--- config.mk ---
export PLATFORM = ihp-sg13g2
export DESIGN_NAME = hazard_ctrl
export DESIGN_NICKNAME = d
export VERILOG_FILES = /design/src/rtl/hazard_ctrl.sv
export SDC_FILE = /design/constraint.sdc
export NUM_CORES = 1
export LEC_CHECK = 0
export ABC_AREA = 1
export BUFFER_PORTS_ARGS = -buffer_cell sg13g2_buf_1
export CAP_MARGIN = 10
export CORE_MARGIN = 17
export CORE_UTILIZATION = 52
export CTS_BUF_LIST = sg13g2_buf_16
export DETAILED_ROUTE_END_ITERATION = 8
export GPL_TIMING_DRIVEN = 0
export PLACE_DENSITY = 0.78
export SYNTH_ARGS = -nofsm -noshare
export SYNTH_HDL_FRONTEND = slang
export SYNTH_SLANG_ARGS = --single-unit
--- constraint.sdc ---
create_clock -name clock -period 1.6 [get_ports clock]
set_input_delay 0.32 -clock clock [delete_from_list [all_inputs] [get_ports clock]]
set_output_delay 0.32 -clock clock [all_outputs]
set_load 0.1 [all_outputs]
--- src/rtl/hazard_ctrl.sv ---
// rtl/hazard_ctrl.sv - decode-stage scoreboard, redirect flush and ECALL sequencing controller
module hazard_ctrl #(
    parameter int FLUSH_CYCLES = 2,
    parameter int CNT_W        = 2
) (
    input  logic        clock,
    input  logic        reset,
    input  logic        d_valid,
    input  logic [6:0]  d_opcode,
    input  logic [4:0]  d_rd,
    input  logic [4:0]  d_rs1,
    input  logic [4:0]  d_rs2,
    input  logic        wb_valid,
    input  logic [4:0]  wb_rd,
    input  logic        ex_redirect,
    input  logic        ecall_done,
    output logic        f_stall,
    output logic        d_stall,
    output logic        d_flush,
    output logic        d_issue,
    output logic        ecall_go,
    output logic [31:0] busy_vec
);

    localparam logic [6:0] OPC_OP     = 7'b0110011;
    localparam logic [6:0] OPC_STORE  = 7'b0100011;
    localparam logic [6:0] OPC_BRANCH = 7'b1100011;
    localparam logic [6:0] OPC_JALR   = 7'b1100111;
    localparam logic [6:0] OPC_LOAD   = 7'b0000011;
    localparam logic [6:0] OPC_IMM    = 7'b0010011;
    localparam logic [6:0] OPC_SYSTEM = 7'b1110011;
    localparam logic [6:0] OPC_LUI    = 7'b0110111;
    localparam logic [6:0] OPC_AUIPC  = 7'b0010111;
    localparam logic [6:0] OPC_JAL    = 7'b1101111;

    typedef enum logic [1:0] {
        IDLE  = 2'd0,
        DRAIN = 2'd1,
        CALL  = 2'd2
    } state_t;

    state_t           state;
    state_t           state_nxt;
    logic [31:0]      busy_q;
    logic [31:0]      busy_nxt;
    logic [CNT_W-1:0] flush_cnt;
    logic [CNT_W-1:0] flush_cnt_nxt;

    logic use_rs1;
    logic use_rs2;
    logic writer_op;
    logic is_writer;
    logic is_ecall;
    logic hazard;
    logic flushing;
    logic enter_drain;
    logic call_exit;
    logic go_int;
    logic stall_int;
    logic issue_int;

    // Classify the decoded opcode: which sources it reads, whether it writes rd, and ECALL.
    always_comb begin
        use_rs1   = 1'b0;
        use_rs2   = 1'b0;
        writer_op = 1'b0;
        is_ecall  = 1'b0;
        case (d_opcode)
            OPC_OP: begin
                use_rs1   = 1'b1;
                use_rs2   = 1'b1;
                writer_op = 1'b1;
            end
            OPC_STORE, OPC_BRANCH: begin
                use_rs1 = 1'b1;
                use_rs2 = 1'b1;
            end
            OPC_JALR, OPC_LOAD, OPC_IMM: begin
                use_rs1   = 1'b1;
                writer_op = 1'b1;
            end
            OPC_SYSTEM: begin
                use_rs1  = 1'b1;
                is_ecall = 1'b1;
            end
            OPC_LUI, OPC_AUIPC, OPC_JAL: begin
                writer_op = 1'b1;
            end
            default: begin
                use_rs1 = 1'b0;
            end
        endcase
    end

    // Writes to x0 are discarded, so they never occupy a scoreboard slot.
    assign is_writer = writer_op & (d_rd != 5'd0);

    // RAW on any used source or WAW on rd, judged against the registered scoreboard only.
    assign hazard = d_valid & ((use_rs1 & busy_q[d_rs1]) |
                               (use_rs2 & busy_q[d_rs2]) |
                               (is_writer & busy_q[d_rd]));

    assign flushing = ex_redirect | (flush_cnt != '0);

    // ECALL sequencing: wait for in-flight writes to retire, hand off, then retire the ECALL.
    always_comb begin
        state_nxt   = state;
        enter_drain = 1'b0;
        go_int      = 1'b0;
        call_exit   = 1'b0;
        case (state)
            IDLE: begin
                if (d_valid & is_ecall & !flushing & !hazard) begin
                    enter_drain = 1'b1;
                    state_nxt   = DRAIN;
                end
            end
            DRAIN: begin
                if (ex_redirect) begin
                    state_nxt = IDLE;
                end else if (busy_q == 32'd0) begin
                    go_int    = 1'b1;
                    state_nxt = CALL;
                end
            end
            CALL: begin
                if (ex_redirect) begin
                    state_nxt = IDLE;
                end else if (ecall_done) begin
                    call_exit = 1'b1;
                    state_nxt = IDLE;
                end
            end
            default: begin
                state_nxt = IDLE;
            end
        endcase
    end

    // A flush overrides any stall; the ECALL exit cycle releases the stall so it can retire.
    assign stall_int = !flushing & (hazard | (state != IDLE) | enter_drain) & !call_exit;
    assign issue_int = (d_valid & !flushing & !stall_int) | call_exit;

    // Next scoreboard: retire the writeback, then mark the issuing writer (set wins on a clash).
    always_comb begin
        busy_nxt = busy_q;
        if (wb_valid) begin
            busy_nxt[wb_rd] = 1'b0;
        end
        if (issue_int & is_writer) begin
            busy_nxt[d_rd] = 1'b1;
        end
        busy_nxt[0] = 1'b0;
    end

    // Next flush count: a redirect (re)loads the full window, otherwise count down to zero.
    always_comb begin
        flush_cnt_nxt = flush_cnt;
        if (ex_redirect) begin
            flush_cnt_nxt = CNT_W'(FLUSH_CYCLES);
        end else if (flush_cnt != '0) begin
            flush_cnt_nxt = flush_cnt - CNT_W'(1);
        end
    end

    // State registers, all cleared asynchronously so a reset aborts any flush or ECALL.
    always_ff @(posedge clock or posedge reset) begin
        if (reset) begin
            state     <= IDLE;
            busy_q    <= 32'd0;
            flush_cnt <= '0;
        end else begin
            state     <= state_nxt;
            busy_q    <= busy_nxt;
            flush_cnt <= flush_cnt_nxt;
        end
    end

    // Outputs are forced low while reset is held, independent of the live decode inputs.
    assign d_flush  = !reset & flushing;
    assign d_stall  = !reset & stall_int;
    assign f_stall  = !reset & stall_int;
    assign d_issue  = !reset & issue_int;
    assign ecall_go = !reset & go_int;
    assign busy_vec = busy_q;

endmodule

======== Word level (Yosys, flattened, before mapping) ========
Cells that the tools add are included.
word-level totals
  register bits ........................... 35
  input bits .............................. 33
  output and inout port bits .............. 37
cells by class
  add/sub/neg operators ................... 1
  order comparisons ....................... 6
  equal/unequal tests ..................... 15
  muxes and demuxes ....................... 32
  bitwise logic cells ..................... 26
  reduce and logical (&&, ||, !) cells .... 17
operators with widths
  cell                  count
  $mux W32              2
  $and A32 B32 Y32      1
  $logic_not A32 Y1     1
  $not A32 Y32          1
  $or A32 B32 Y32       1
  $eq A7 B7 Y1 const B  4
  $lt A5 B6 Y1 const B  4
  $eq A7 B6 Y1 const B  3
  $and A1 B1 Y1         17
  $mux W1               17
  $bmux W1 S5           3
  $eq A7 B5 Y1 const B  2
  $mux W2               7
  $reduce_or A7 Y1      2
  $demux W1 S5          2
  $ge A5 B1 Y1 const B  2
  $eq A7 B2 Y1 const B  1
  $ne A3 B3 Y1 const B  2
  $or A1 B1 Y1          6
  $pmux W2 S3           1
  $reduce_bool A2 Y1    3
  $logic_not A1 Y1      5
  $reduce_bool A5 Y1    1
  $reduce_and A3 Y1     1
  other kinds (7)       8

======== Depth between registers and ports, before layout ========
Gate-level depths: netlist (run 1).
  depth after elaboration ................. 19
  gate-level depth with buffers ........... 21

======== Least setup slack after synthesis (run 1) ========
OpenSTA, ideal clock, no wires.
  path type ............................... register to output
  from .................................... register busy_q[16] (netlist: busy_vec[16])
  to ...................................... output f_stall
  arrival time ............................ 2290 ps
  required time ........................... 1280 ps
  slack ................................... -1010 ps
  cell stages (with the launch flop) ...... 16
  cells stage by stage .................... dfrbpq_1 > inv_1 > o21ai_1 > nand2_1 > nand2_1 > nand2_1 > nand3_1 > nand3_1 > nand2_1 > nand2_1 > nand2_2 > nand2_2 > nand3_1 > nand2_2 > nor2_1 > buf_1
between the ends
  longest elaborated chain between the ends .. 14
  elaborated cells on any way between the ends .. 21
  those cells by class .................... mux: 8; bitwise: 12; reduce/logical: 1
ends and longest elaborated chain
  element                           RTL line  RTL
  start: declaration                44        logic [31:0] busy_q;
  start signal: assignment          174       busy_q <= busy_nxt;
  $bmux W1 S5 (on tied branches)    99, 100
  $mux W1 (on tied branches)        99, 100
  $and A1 B1 Y1 (on tied branches)  99, 100
  $or A1 B1 Y1                      99        assign hazard = d_valid & ((use_rs1 & busy_q[d_rs1]) |
  $or A1 B1 Y1 (*)                  100       (use_rs2 & busy_q[d_rs2]) |
  $and A1 B1 Y1 (*)                 99
  $logic_not A1 Y1                  113       if (d_valid & is_ecall & !flushing & !hazard) begin
  $and A1 B1 Y1                     113
  $mux W1                           113
  $mux W1                           111       case (state)
  $or A1 B1 Y1 (*)                  141       assign stall_int = !flushing & (hazard | (state != IDLE) | enter_drain) & !call_exit;
  $and A1 B1 Y1 (*) (2 in series)   141
  $and A1 B1 Y1 (*)                 -
  end: declaration                  17        output logic f_stall,
Mark *: on every way between the ends. The rest lies on a longest branch, timed or not. The select of a mux whose other input is x is not followed.

======== Worst setup path in the final report (run 1) ========
  from .................................... input d_rs1[2]
  to ...................................... output f_stall
between the ends
  longest elaborated chain between the ends .. 14
  elaborated cells on any way between the ends .. 15
  those cells by class .................... mux: 4; bitwise: 10; reduce/logical: 1
ends and longest elaborated chain
  element                            RTL line  RTL
  start: declaration                 11        input logic [4:0] d_rs1,
  $bmux W1 S5 (*)                    99
  $mux W1 (not written as such) (*)  99
  $and A1 B1 Y1 (*)                  99
  $or A1 B1 Y1 (*)                   99
  $or A1 B1 Y1 (*)                   100
  $and A1 B1 Y1 (*)                  99
  $logic_not A1 Y1                   113
  $and A1 B1 Y1                      113
  $mux W1                            113
  $mux W1                            111
  $or A1 B1 Y1 (*)                   141
  $and A1 B1 Y1 (*) (2 in series)    141
  $and A1 B1 Y1 (*)                  182       assign f_stall = !reset & stall_int;
Marks and branches as above.

==> results of run 1 <==
==> sequential cells by signal, indices dropped and copies added, names as in the netlist <==
name	cells
state	2
flush_cnt	2
busy_vec	31
==> cells by family after synthesis <==
group / count (synthesis)
AO/OA/AOI/OAI: 47
buffers and inverters: 91
flip-flops: 35
other: 1
AND/OR/NAND/NOR: 366
==> synthesized netlist by cell type (all sizes together), types with 2 or more instances <==
master | n | share of area, %
nand2 | 146 | 18
nand3 | 119 | 18
nor2 | 70 | 8.7
inv | 60 | 5.9
o21ai | 36 | 5.4
dfrbpq | 35 | 29
buf | 31 | 7.7
a21oi | 9 | 1.5
nor4 | 9 | 1.6
nor3 | 8 | 1.3
nor2b | 6 | 1.0
nand2b | 5 | 0.76
a21o | 2 | 0.42
nand4 | 2 | 0.36
==> critical path, cell delays in order <==
cell and delay (ns):
sg13g2_buf_16 0.06, sg13g2_buf_16 0.07, sg13g2_buf_16 0.07, sg13g2_buf_16 0.07, sg13g2_a21oi_1 0.08, sg13g2_nand2_1 0.07, sg13g2_a21oi_1 0.09, sg13g2_nand2b_1 0.08
sg13g2_nand3_1 0.12, sg13g2_nand2_2 0.07, sg13g2_nand2_2 0.05, sg13g2_nand2_2 0.05, sg13g2_nand2_2 0.04, sg13g2_nand3_1 0.04, sg13g2_nand2_2 0.06, sg13g2_nor2_2 0.11
sg13g2_buf_8 0.10, sg13g2_buf_16 0.08
==> timing repair <==
item	in CTS	in global routing
hold endpoints to repair	0	0
setup endpoints to repair	37	36
pin swaps	17	20
resized for setup	70	32
setup buffers	21	10
==> per-stage QoR <==
step / cells / setup slack (ns) / util (%) / hold WS (ns)
4_1_cts: 657 / -0.3514 / 72.60 / 0.2690
5_1_grt: 662 / -0.4936 / 74.85 / 0.2824
3_5_place_dp: 625 / -0.8710 / 62.58 / 0.2653
3_3_place_gp: 602 / -0.6576 / 61.05 / 0.2576
2_1_floorplan: 540 / -0.4579 / - / 0.2459
6_report: 662 / -0.3662 / 74.85 / 0.2757
==> power by group through the flow <==
stage | Sequential (W) | Clock, W | Combinational, W
3_3_place_gp | 0.00123 | 0 | 0.000342
6_report | 0.00123 | 0.00114 | 0.000467
5_1_grt | 0.00123 | 0.00118 | 0.000502
4_1_cts | 0.00123 | 0.00115 | 0.000433
3_5_place_dp | 0.00124 | 0 | 0.000361
2_1_floorplan | 0.00125 | 0 | 0.000238
==> final cells by class <==
class,count,area (um2)
clock inverters,5,27.22
clock buffers,9,408.2
flip-flops and latches,35,1771
inverters,60,381.0
fillers,513,2747
multi-input cells,413,3558
repair buffers,110,1406
tie cells,1,7.258
plain buffers,29,618.7
==> final timing paths <==
check | cells past startpoint | endpoint | from | slack, ns
max | 18 | f_stall | d_rs1[2] | -0.37
min | 1 | flush_cnt[0] | flush_cnt[0] | 0.28
max reg2reg | 20 | busy_vec[28] | busy_vec[23] | -0.15
min reg2reg | 1 | flush_cnt[0] | flush_cnt[0] | 0.28
max in group asynchronous | 4 | busy_vec[24] | reset | 0.53
min in group asynchronous | 2 | busy_vec[9] | reset | 0.49
==> layer usage <==
metal / vias up / GRT usage, % / routed length (um)
Metal5: - / 0 / 54
Metal4: 10 / 0.3244 / 1216
Metal3: 225 / 17.31 / 7044
Metal2: 1831 / 29.59 / 8364
Metal1: 2015 / - / -
==> results.txt, run 1 <==
The post-route cell area is 8178 um2. The via density per instance is 6.165. Counting I/O delays and the setup requirement, the final critical path takes 1.966 ns. The most common library cell in the layout ignoring fill and taps is sg13g2_nand2_1. Summing over every cut layer, the via total after detailed routing is 4081. The critical path is of the in -> out type. Detailed placement finished with a half-perimeter wire length of 12360 um. The peak clock frequency supported by timing is 508.6 MHz. The arrival time at the worst endpoint is 1.65 ns. Max-cap violations in this run came to 0. In the layout the commonest cells are sg13g2_nand2_1, sg13g2_nand3_1, sg13g2_buf_1. The cell area after synthesis came out at 5995 um2.

The synthesized net count is 573. The worst setup path is captured at an output pin. The placed instance area is 6837 um2. The floorplan step set the die height to 141.4 um. The number of pins exceeding their max-slew limit in the final report is 0. The growth of design area from synthesis to finish is 36.41%. The number of top-level design ports came out at 70.

Setup slack on the critical path of the routed design comes to -0.3662 ns. The routed wirelength normalized by instance count is 25.20 um. The pin count of the biggest net entering global routing is 9. The via count of the first global-routing pass came to 3929.

The synthesized area per cell is 11.10 um2. Clock-pin slew was measured on the worst setup and hold paths at 0.02 ns. In this run the worst hold path is classified as reg -> reg.

Global routing used 11.45% of the available tracks across all layers. The part of the power in registers came out at 43.3%. The net switching power figure is 0.0005914 W.

The horizontal extent of the die is 141.4 um. The total die area is 19990 um2. The number of optimization iterations in the first detailed-route pass is 5.

The clock reaches the later pin of the worst-skew pair after 0.16 ns. The total clock sinks came out at 35. The run finished, with violations left. The maximum level of the CTS H-tree is 3. The hold buffer count at CTS came out at 0.

The global route total overflow is 0. The number of antenna violations at the first check in global routing came out at 0. The share of synthesized cell area in and, or, nand and nor gates came out at 50.21%. The power density of the placed cells came out at 346.5 nW/um2.

Setup repair after global routing could not meet its margin everywhere. The tree is rooted in a sg13g2_buf_16. The internal power contribution is 0.002242 W.

Combinational cells account for 16.5% of the total power. The clock group share of total power came out at 40.2%. The first global-routing pass estimated 25950 um of wire. Of the total synthesized cell area, the portion taken by XOR and XNOR cells is 0%.

The proportion of synthesized chip area in sequential cells came out at 28.60%. The remaining design rule violation count came out at 0. By area, the combinational part of the netlist is dominated by simple AND/OR/NAND/NOR gates. The number of unique standard cell types used by synthesis is 26.

The required time of the critical path is 1.28 ns. The final antenna diode count came out at 0. The standby leakage power came out at 247.4 nW.

The transition time at the pin with the least slew margin is 0.4349 ns. STA classifies the critical path startpoint as an input pin. The checks that failed: setup timing. The number of cells produced by synthesis came out at 540. The sum of negative setup slack is -10.17 ns. Clock skew on the completed layout was measured at 0.003933 ns.

The weighted congestion reported at the end of routability-driven placement is 0.5022. The total of flip-flops plus latches after synthesis came out at 35. The effective utilization at floorplan came out at 54.87%. The antenna violation net count after detailed routing came out at 0.

The max-fanout violation count came out at 0. The maximum net fanout on the critical path is 8. In this run the standard cell core region covers 10920 um2.

The setup-violating endpoint count in the final report came out at 36. The floorplan has 27 rows. The worst slew slack as a fraction of its limit came out at 82.66%. Cells with a size suffix above 1 make up 22.51% of the layout.

The aggregate routed wire length is 16680 um. The final count of hold timing violations is 0. The maximum root-to-sink buffer count came out at 2. The commonest register cell after synthesis is sg13g2_dfrbpq_1. The number of buffers added by the clock tree synthesis step came out at 9. TritonCTS built the clock tree. At the end of the flow, the number of nets in the layout was 692. The switching power as a share of total power is 20.87%. For this floorplan the total number of well-tap instances is 0. The count of warnings emitted by yosys came out at 1. The quantity of I/O buffers inserted on ports came out at 62.

The violation count after the first detailed-routing iteration came out at 402. The worst IR drop on VDD came out at 0.004232 V. The post-synthesis compound-gate area fraction came out at 7.415%. In the finished design, the share of the clock period the worst path needs comes to 122.9%.

The multiplexer share of the synthesized area is 0%. Summing internal, switching and leakage power gives 0.002833 W.
(Power assumes the default switching activity.)
==> run 2: changes to the inputs <==
--- a/config.mk
+++ b/config.mk
@@ -7,13 +7,14 @@
 export LEC_CHECK = 0
 export ABC_AREA = 1
 export BUFFER_PORTS_ARGS = -buffer_cell sg13g2_buf_1
-export CAP_MARGIN = 10
+export CAP_MARGIN = 20
 export CORE_MARGIN = 17
 export CORE_UTILIZATION = 52
 export CTS_BUF_LIST = sg13g2_buf_16
 export DETAILED_ROUTE_END_ITERATION = 8
 export GPL_TIMING_DRIVEN = 0
 export PLACE_DENSITY = 0.78
+export SLEW_MARGIN = 20
 export SYNTH_ARGS = -nofsm -noshare
 export SYNTH_HDL_FRONTEND = slang
 export SYNTH_SLANG_ARGS = --single-unit
==> constraint.sdc (replaced) <==
create_clock -name clock -period 1.8 [get_ports clock]
set_input_delay 0.36 -clock clock [delete_from_list [all_inputs] [get_ports clock]]
set_output_delay 0.36 -clock clock [all_outputs]
set_load 0.1 [all_outputs]
==> results.txt, run 2 (synthesized netlist as in run 1, its figures left out) <==
The sum of negative setup slack came out at -4.309 ns. On the final layout, the worst clock skew is 0.002158 ns. The hold buffer count at CTS came out at 0. The via count is 4072. The post-layout net count is 685. The path class of the tightest hold or removal check is reg -> reg. Among all stages on the critical path, the largest delay is contributed by sg13g2_buf_8. The max-fanout violation count is 0.

Counting the buffers created by CTS gives 9. The stage delay of the slowest cell on the critical path is 0.13 ns. The maximum net fanout on the critical path is 7. The clock period minus final worst setup slack is 2.058 ns. The die covers 19990 um2. The remaining design rule violation count is 0.

In this run the critical register-to-register path is launched from busy_vec[31]. The number of pins exceeding their max-slew limit in the final report is 0. Once detailed placement completed, the half-perimeter wirelength came to 12350 um. The standby leakage power is 251.2 nW. The via count of the first global-routing pass came out at 3845.

The pre-antenna-repair detailed-routing pass consisted of 4 iterations. The post-route worst setup slack is -0.2581 ns. The final antenna diode count is 0. The number of antenna violations at the first check in global routing was 0. The die is 141.4 um wide. The reg2reg setup slack came out at 0.02 ns. Registers take 1715 um2. In the global route stage, overall resource usage came out at 11.32%. Following the worst setup path forward leads to its endpoint at d_issue. The clock-pin slew on the worst setup and hold paths is 0.02 ns. The floorplan step set the die height to 141.4 um.

The flow ran to the end, but the final reports show violations. The register with the most flip-flops in the layout has 31 of them. The pin count of the biggest net entering global routing came out at 9. The critical path is of the in -> out type. In this run, the number of DRC markers left after iteration 0 of detailed routing was 425. The final reports fail on setup timing. The worst setup timing slack at the placement stage is -0.7771 ns. The growth of design area from synthesis to finish is 33.29%. The quantity of I/O buffers inserted on ports is 62.

The latest clock arrival within the worst-skew pair came out at 0.16 ns. After detailed routing, the average wire length per cell comes to 25.08 um. Setup violations remaining at the end of the flow were counted as 34. The antenna violation net count after detailed routing came out at 0. The worst IR drop on VDD is 0.006326 V. After floorplanning, the core was divided into 27 placement rows. The aggregate routed wire length is 16430 um. The first global-routing pass estimated 25560 um of wire. The number of max-capacitance violations reported is 0. The top cell types in the final layout, fill and taps aside, are sg13g2_nand2_1, sg13g2_nand3_1, sg13g2_buf_1. The number of top-level design ports came out at 70. The worst setup path is launched from an input pin. The H-tree generated during clock tree synthesis spans 3 levels. The clock net in this run drives a total of 35 sinks. The global route total overflow is 0. The via density per instance is 6.217.

The cell repeated most along the worst path is sg13g2_nand2_2. The arrival time at the worst endpoint is 1.70 ns. The core region is 10920 um2.

The total stage count of the critical path is 21. TritonCTS built the clock tree. The library cell used most frequently in the layout, excluding fill and tap cells, is sg13g2_nand2_1. The clock root buffer is sg13g2_buf_16. The number of cells on the worst reg-to-reg path is 21. The signal on the critical path passes through buf_16, buf_16, buf_8, inv_8, nor2_1, nand2_1, nand2_2, nor2_2, nor2_2, nor2_1, nand2_1, nor2_2, nor2b_2, a21oi_2, nand2_2, nand2_2, nand3_1, nand2_2, nand2_2, a21oi_2, buf_8. The kind of cell with the highest combined delay on the critical path is simple AND/OR/NAND/NOR gates. The proportion of layout cells with a drive suffix above 1 is 17.10%. In the final layout, the multi-input gates occupy 3531 um2. Measured against its own limit, the worst slew margin works out to 82.91%. For this design the ratio of total power to cell area is 312.7 nW/um2.

The flow inserted 0 tap cells. The weighted congestion reported at the end of routability-driven placement came out at 0.5088. The endpoint identified for the worst register-to-register timing path is busy_vec[26]. The utilization after layout is 73.14%. The effective utilization at floorplan is 54.87%. The worst path uses 114.3% of the clock period. The critical path starts at d_rd[0].

At the pin with the least slew margin, the transition time is 0.4286 ns. The maximum root-to-sink buffer count came out at 2. Setup repair after global routing could not meet its margin everywhere.

The number of fillers in the final layout is 537. The final count of hold timing violations is 0. Static timing analysis puts the maximum clock frequency at 485.9 MHz. The required time of the critical path came out at 1.44 ns. The worst setup path is captured at an output pin. Together, buffers and inverters on the worst path number 5.
run 2: through the flow:
stage / instance area [um2] / hold WS [ns] / std cells / power, W
final: 7991 / 0.2732 / 655 / 0.002499
after global routing: 7991 / 0.2885 / 655 / 0.002570
after CTS: 7891 / 0.2714 / 655 / 0.002485
after detailed placement: 6766 / 0.2665 / 624 / 0.001414
after global placement: 6606 / 0.2574 / 602 / 0.001395
after floorplan: 6156 / 0.2459 / 540 / 0.001321
run 2: worst min-delay path by stage:
stage,from,endpoint,depth (start not counted)
2_1_floorplan,flush_cnt[0],flush_cnt[0],1
4_1_cts,flush_cnt[0],flush_cnt[0],1
3_3_place_gp,flush_cnt[0],flush_cnt[0],1
5_1_grt,flush_cnt[0],flush_cnt[0],1
6_report,flush_cnt[0],flush_cnt[0],1
3_5_place_dp,flush_cnt[0],flush_cnt[0],1
run 2: per-layer routing:
layer	up-vias	wire, um	track usage (%)
Metal2	1871	8095	29.10
Metal5	-	0	0
Metal1	2003	-	-
Metal3	198	7128	17.42
Metal4	0	1201	0.06951
run 2: area by class of cell:
class	instances	share of cell area, %
buffer	29	7.198
clock buffer	9	5.109
clock inverter	5	0.3406
inverter	60	4.678
multi-input combinational	413	44.19
sequential	35	21.46
tie	1	0.09083
timing repair buffer	103	16.94
run 2: where the power goes:
| group | switching, W | internal (W) | total [W] |
|---|---|---|---|
| sequential | 0.0000120 | 0.00107 | 0.00109 |
| clock | 0.000275 | 0.000733 | 0.00101 |
| combinational | 0.000231 | 0.000173 | 0.000404 |
| total | 0.000518 | 0.00198 | 0.00250 |
run 2: what timing repair did:
item | 4_1_cts | 5_1_grt
gates resized for setup | 61 | 24
setup buffers | 17 | 2
endpoints found under the setup margin | 37 | 37
pin swaps | 15 | 9
==> run 3: changes to the inputs <==
--- a/config.mk
+++ b/config.mk
@@ -8,12 +8,14 @@
 export ABC_AREA = 1
 export BUFFER_PORTS_ARGS = -buffer_cell sg13g2_buf_1
 export CAP_MARGIN = 20
+export CELL_PAD_IN_SITES_DETAIL_PLACEMENT = 1
+export CELL_PAD_IN_SITES_GLOBAL_PLACEMENT = 1
 export CORE_MARGIN = 17
-export CORE_UTILIZATION = 52
+export CORE_UTILIZATION = 38
 export CTS_BUF_LIST = sg13g2_buf_16
 export DETAILED_ROUTE_END_ITERATION = 8
 export GPL_TIMING_DRIVEN = 0
-export PLACE_DENSITY = 0.78
+export PLACE_DENSITY_LB_ADDON = 0.1
 export SLEW_MARGIN = 20
 export SYNTH_ARGS = -nofsm -noshare
 export SYNTH_HDL_FRONTEND = slang
==> results.txt, run 3 (synthesized netlist as in run 1, its figures left out) <==
The post-route worst setup slack came out at -0.2745 ns. Wires add up to 18870 um. For this block, the initial DRC count from the detailed router was 257. The die covers 25470 um2.

The routed wirelength normalized by instance count is 28.46 um. By startpoint and endpoint, the worst setup path is classified as in -> out. The max-fanout violation count is 0. The maximum net fanout on the critical path is 7. The antenna violation net count after detailed routing came out at 0. The stage delay of the slowest cell on the critical path is 0.13 ns. The floorplan has 32 rows.

At the later pin of the worst-skew pair, clock insertion delay measures 0.16 ns. The ratio of final minimum period to clock period is 115.3%. In the layout the commonest cells are sg13g2_nand2_1, sg13g2_nand3_1, sg13g2_buf_1. The worst setup path is captured at an output pin. The total clock sinks came out at 35.

The quantity of I/O buffers inserted on ports is 62. The setup-violating endpoint count in the final report is 34. Summed over all cells, the static leakage comes to 425.0 nW.

The critical path runs through a total of 20 cells. The via count of the first global-routing pass came out at 4050. The number of pins exceeding their max-slew limit in the final report was 0. On the critical path, the stage with the largest delay is an instance of sg13g2_buf_8.

The final setup skew came out at 0.004105 ns. The clock-pin slew on the worst setup and hold paths came out at 0.02 ns. The number of fillers in the final layout is 1148.

The die height came out at 159.6 um. The floorplan step set the die width to 159.6 um. In the global route stage, overall resource usage came out at 9.797%. Tracing the worst setup path back leads to its startpoint at d_rd[0]. During I/O placement, the number of pins put on the boundary was 70. The placed instance area is 6766 um2.

The design received a total of 0 well taps at floorplan. The hold buffer count at CTS is 0. The post-DP HPWL is 14310 um. In this run the clock root is driven by a sg13g2_buf_16. The post-route cell area came out at 8223 um2. For this block, the via count after detailed routing is 3979. Net switching is 21.40% of the power. Routability-driven placement finished with a final weighted congestion of 0.4940. The proportion of layout cells with a drive suffix above 1 is 18.55%. The path category of the worst min-delay check is reg -> reg.

The number of antenna violations at the first check in global routing came out at 0. Among the stages of the critical path, the cell type that occurs most often is sg13g2_nand2_2. After layout, the design draws a total of 0.002540 W. The clock passes through at most 2 buffers. The via density per instance came out at 6.002. The number of cells on the worst hold path is 1. Setup repair after global routing could not meet its margin everywhere. The share of total power dissipated in the clock network is 40.2%. The number of antenna diodes in the final layout is 0.

The arrival time at the worst endpoint came out at 1.71 ns. After floorplanning, the core was sized to cover 15150 um2. Max-cap violations in this run came to 0. The depth of the worst register-to-register path came out at 22. The first TritonRoute pass finished after 4 iterations. The H-tree was split into 3 levels. The run finished, with violations left. The library cell used most frequently in the layout, excluding fill and tap cells, is sg13g2_nand2_1. The worst IR drop on VDD came out at 0.004612 V. The combinational fraction of design power is 17.0%. In the final design database the tool counted 693 nets. In this run the critical register-to-register path is launched from busy_vec[12]. The part of the power in registers came out at 42.8%.

From synthesis to final layout, the design area changed by 37.17%. The critical path contains buffers and inverters numbering 4 combined. The clock period minus final worst setup slack is 2.075 ns. The transition time at the pin with the least slew margin came out at 0.4356 ns.

The global route total overflow came out at 0. The wire length of the first global-routing pass came out at 28580 um. TritonCTS built the clock tree. The worst slew slack as a fraction of its limit came out at 82.63%.

Entering global routing, the biggest net connects 9 pins. The final count of hold timing violations is 0. For this design the total switching power over the nets is 0.0005435 W.

The final reports fail on setup timing. The number of buffers added by the clock tree synthesis step came out at 9. The flip-flop count of the largest register, all copies and words added is 31.

The peak clock frequency supported by timing came out at 482.0 MHz. The effective utilization at floorplan is 39.56%. The remaining design rule violation count came out at 0. The required time of the critical path is 1.44 ns. In this run the most critical hold path is launched from flush_cnt[0]. The kind of start point of the critical path is an input pin. Walking the worst path, the cells encountered are buf_16, buf_2, nor2_2, buf_8, nand2_1, nand2_1, nor2_1, nor2_1, nor2_2, nand2_2, nor2_2, nor2b_2, a21oi_2, nand2_2, nand2_2, nand3_1, nand2_2, nand2_2, a21oi_2, buf_8. The power density of the placed cells is 308.9 nW/um2. The internal power contribution is 0.001996 W. The cell family contributing the most delay on the critical path is simple AND/OR/NAND/NOR gates.
run 3: changes by cell type in the layout (fill, tap and decap cells not counted), sizes merged:
cell	before	now
buf	141	149
run 3: stage by stage:
step                      hold WS [ns]  TNS (ns)  instances  utilization [%]  setup slack (ns)
after floorplan                 0.2459   -0.5987        540                -           -0.3379
after global placement          0.2558    -9.008        602            43.59           -0.5905
after detailed placement        0.2645    -22.93        624            44.65           -0.8451
after CTS                       0.2720    -4.371        653            52.07           -0.2774
after global routing            0.2985    -11.87        663            54.26           -0.4117
final                           0.2891    -7.022        663            54.26           -0.2745
run 3: layout make-up:
type                       count  area, um2  share of cell area [%]
multi-input combinational    413       3567                   43.38
clock buffer                   9      408.2                   4.965
clock inverter                 5      27.22                  0.3310
sequential                    35       1715                   20.85
inverter                      60      390.1                   4.744
tie                            1      7.258                 0.08826
buffer                        30      620.5                   7.546
timing repair buffer         110       1488                   18.09
run 3: layer usage:
metal / share of wire, % / up-vias / GRT usage (%) / routed length, um
Metal5: 0 / - / 0 / 0
Metal4: 3.0 / 0 / 0 / 569
Metal3: 43 / 95 / 15.53 / 8167
Metal2: 54 / 1859 / 24.73 / 10130
Metal1: - / 2025 / - / -
run 3: path summary, 6_finish.rpt:
path | endpoint | slack, ns
worst max register to register | busy_vec[15] | -0.09
worst min register to register | flush_cnt[0] | 0.29
min in group asynchronous | state[0] | 0.69
worst min-delay path | flush_cnt[0] | 0.29
max in group asynchronous | busy_vec[12] | 0.81
worst max-delay path | d_issue | -0.27
run 3: what timing repair did:
| action | 4_1_cts | 5_1_grt |
|---|---|---|
| pin swaps | 16 | 23 |
| setup endpoints to repair | 37 | 35 |
| gates cloned | 0 | 0 |
| gates resized for setup | 66 | 36 |
| setup buffers | 17 | 11 |
run 3: power by group through the flow:
stage                     Clock (W)  Combinational, W  Sequential, W
after CTS                   0.00103          0.000400        0.00109
after detailed placement          0          0.000331        0.00109
after global placement            0          0.000313        0.00109
after global routing        0.00106          0.000465        0.00109
final                       0.00102          0.000432        0.00109
after floorplan                   0          0.000212        0.00111
run 3: worst reg2reg max path: cells and delay by family (launching register included):
kind                   cells  stage delay (ns)
buffers and inverters      5             0.39
and+or+nand+nor           16             1.06
DFF                        1             0.26
AOI/OAI and AO/OA          1             0.06
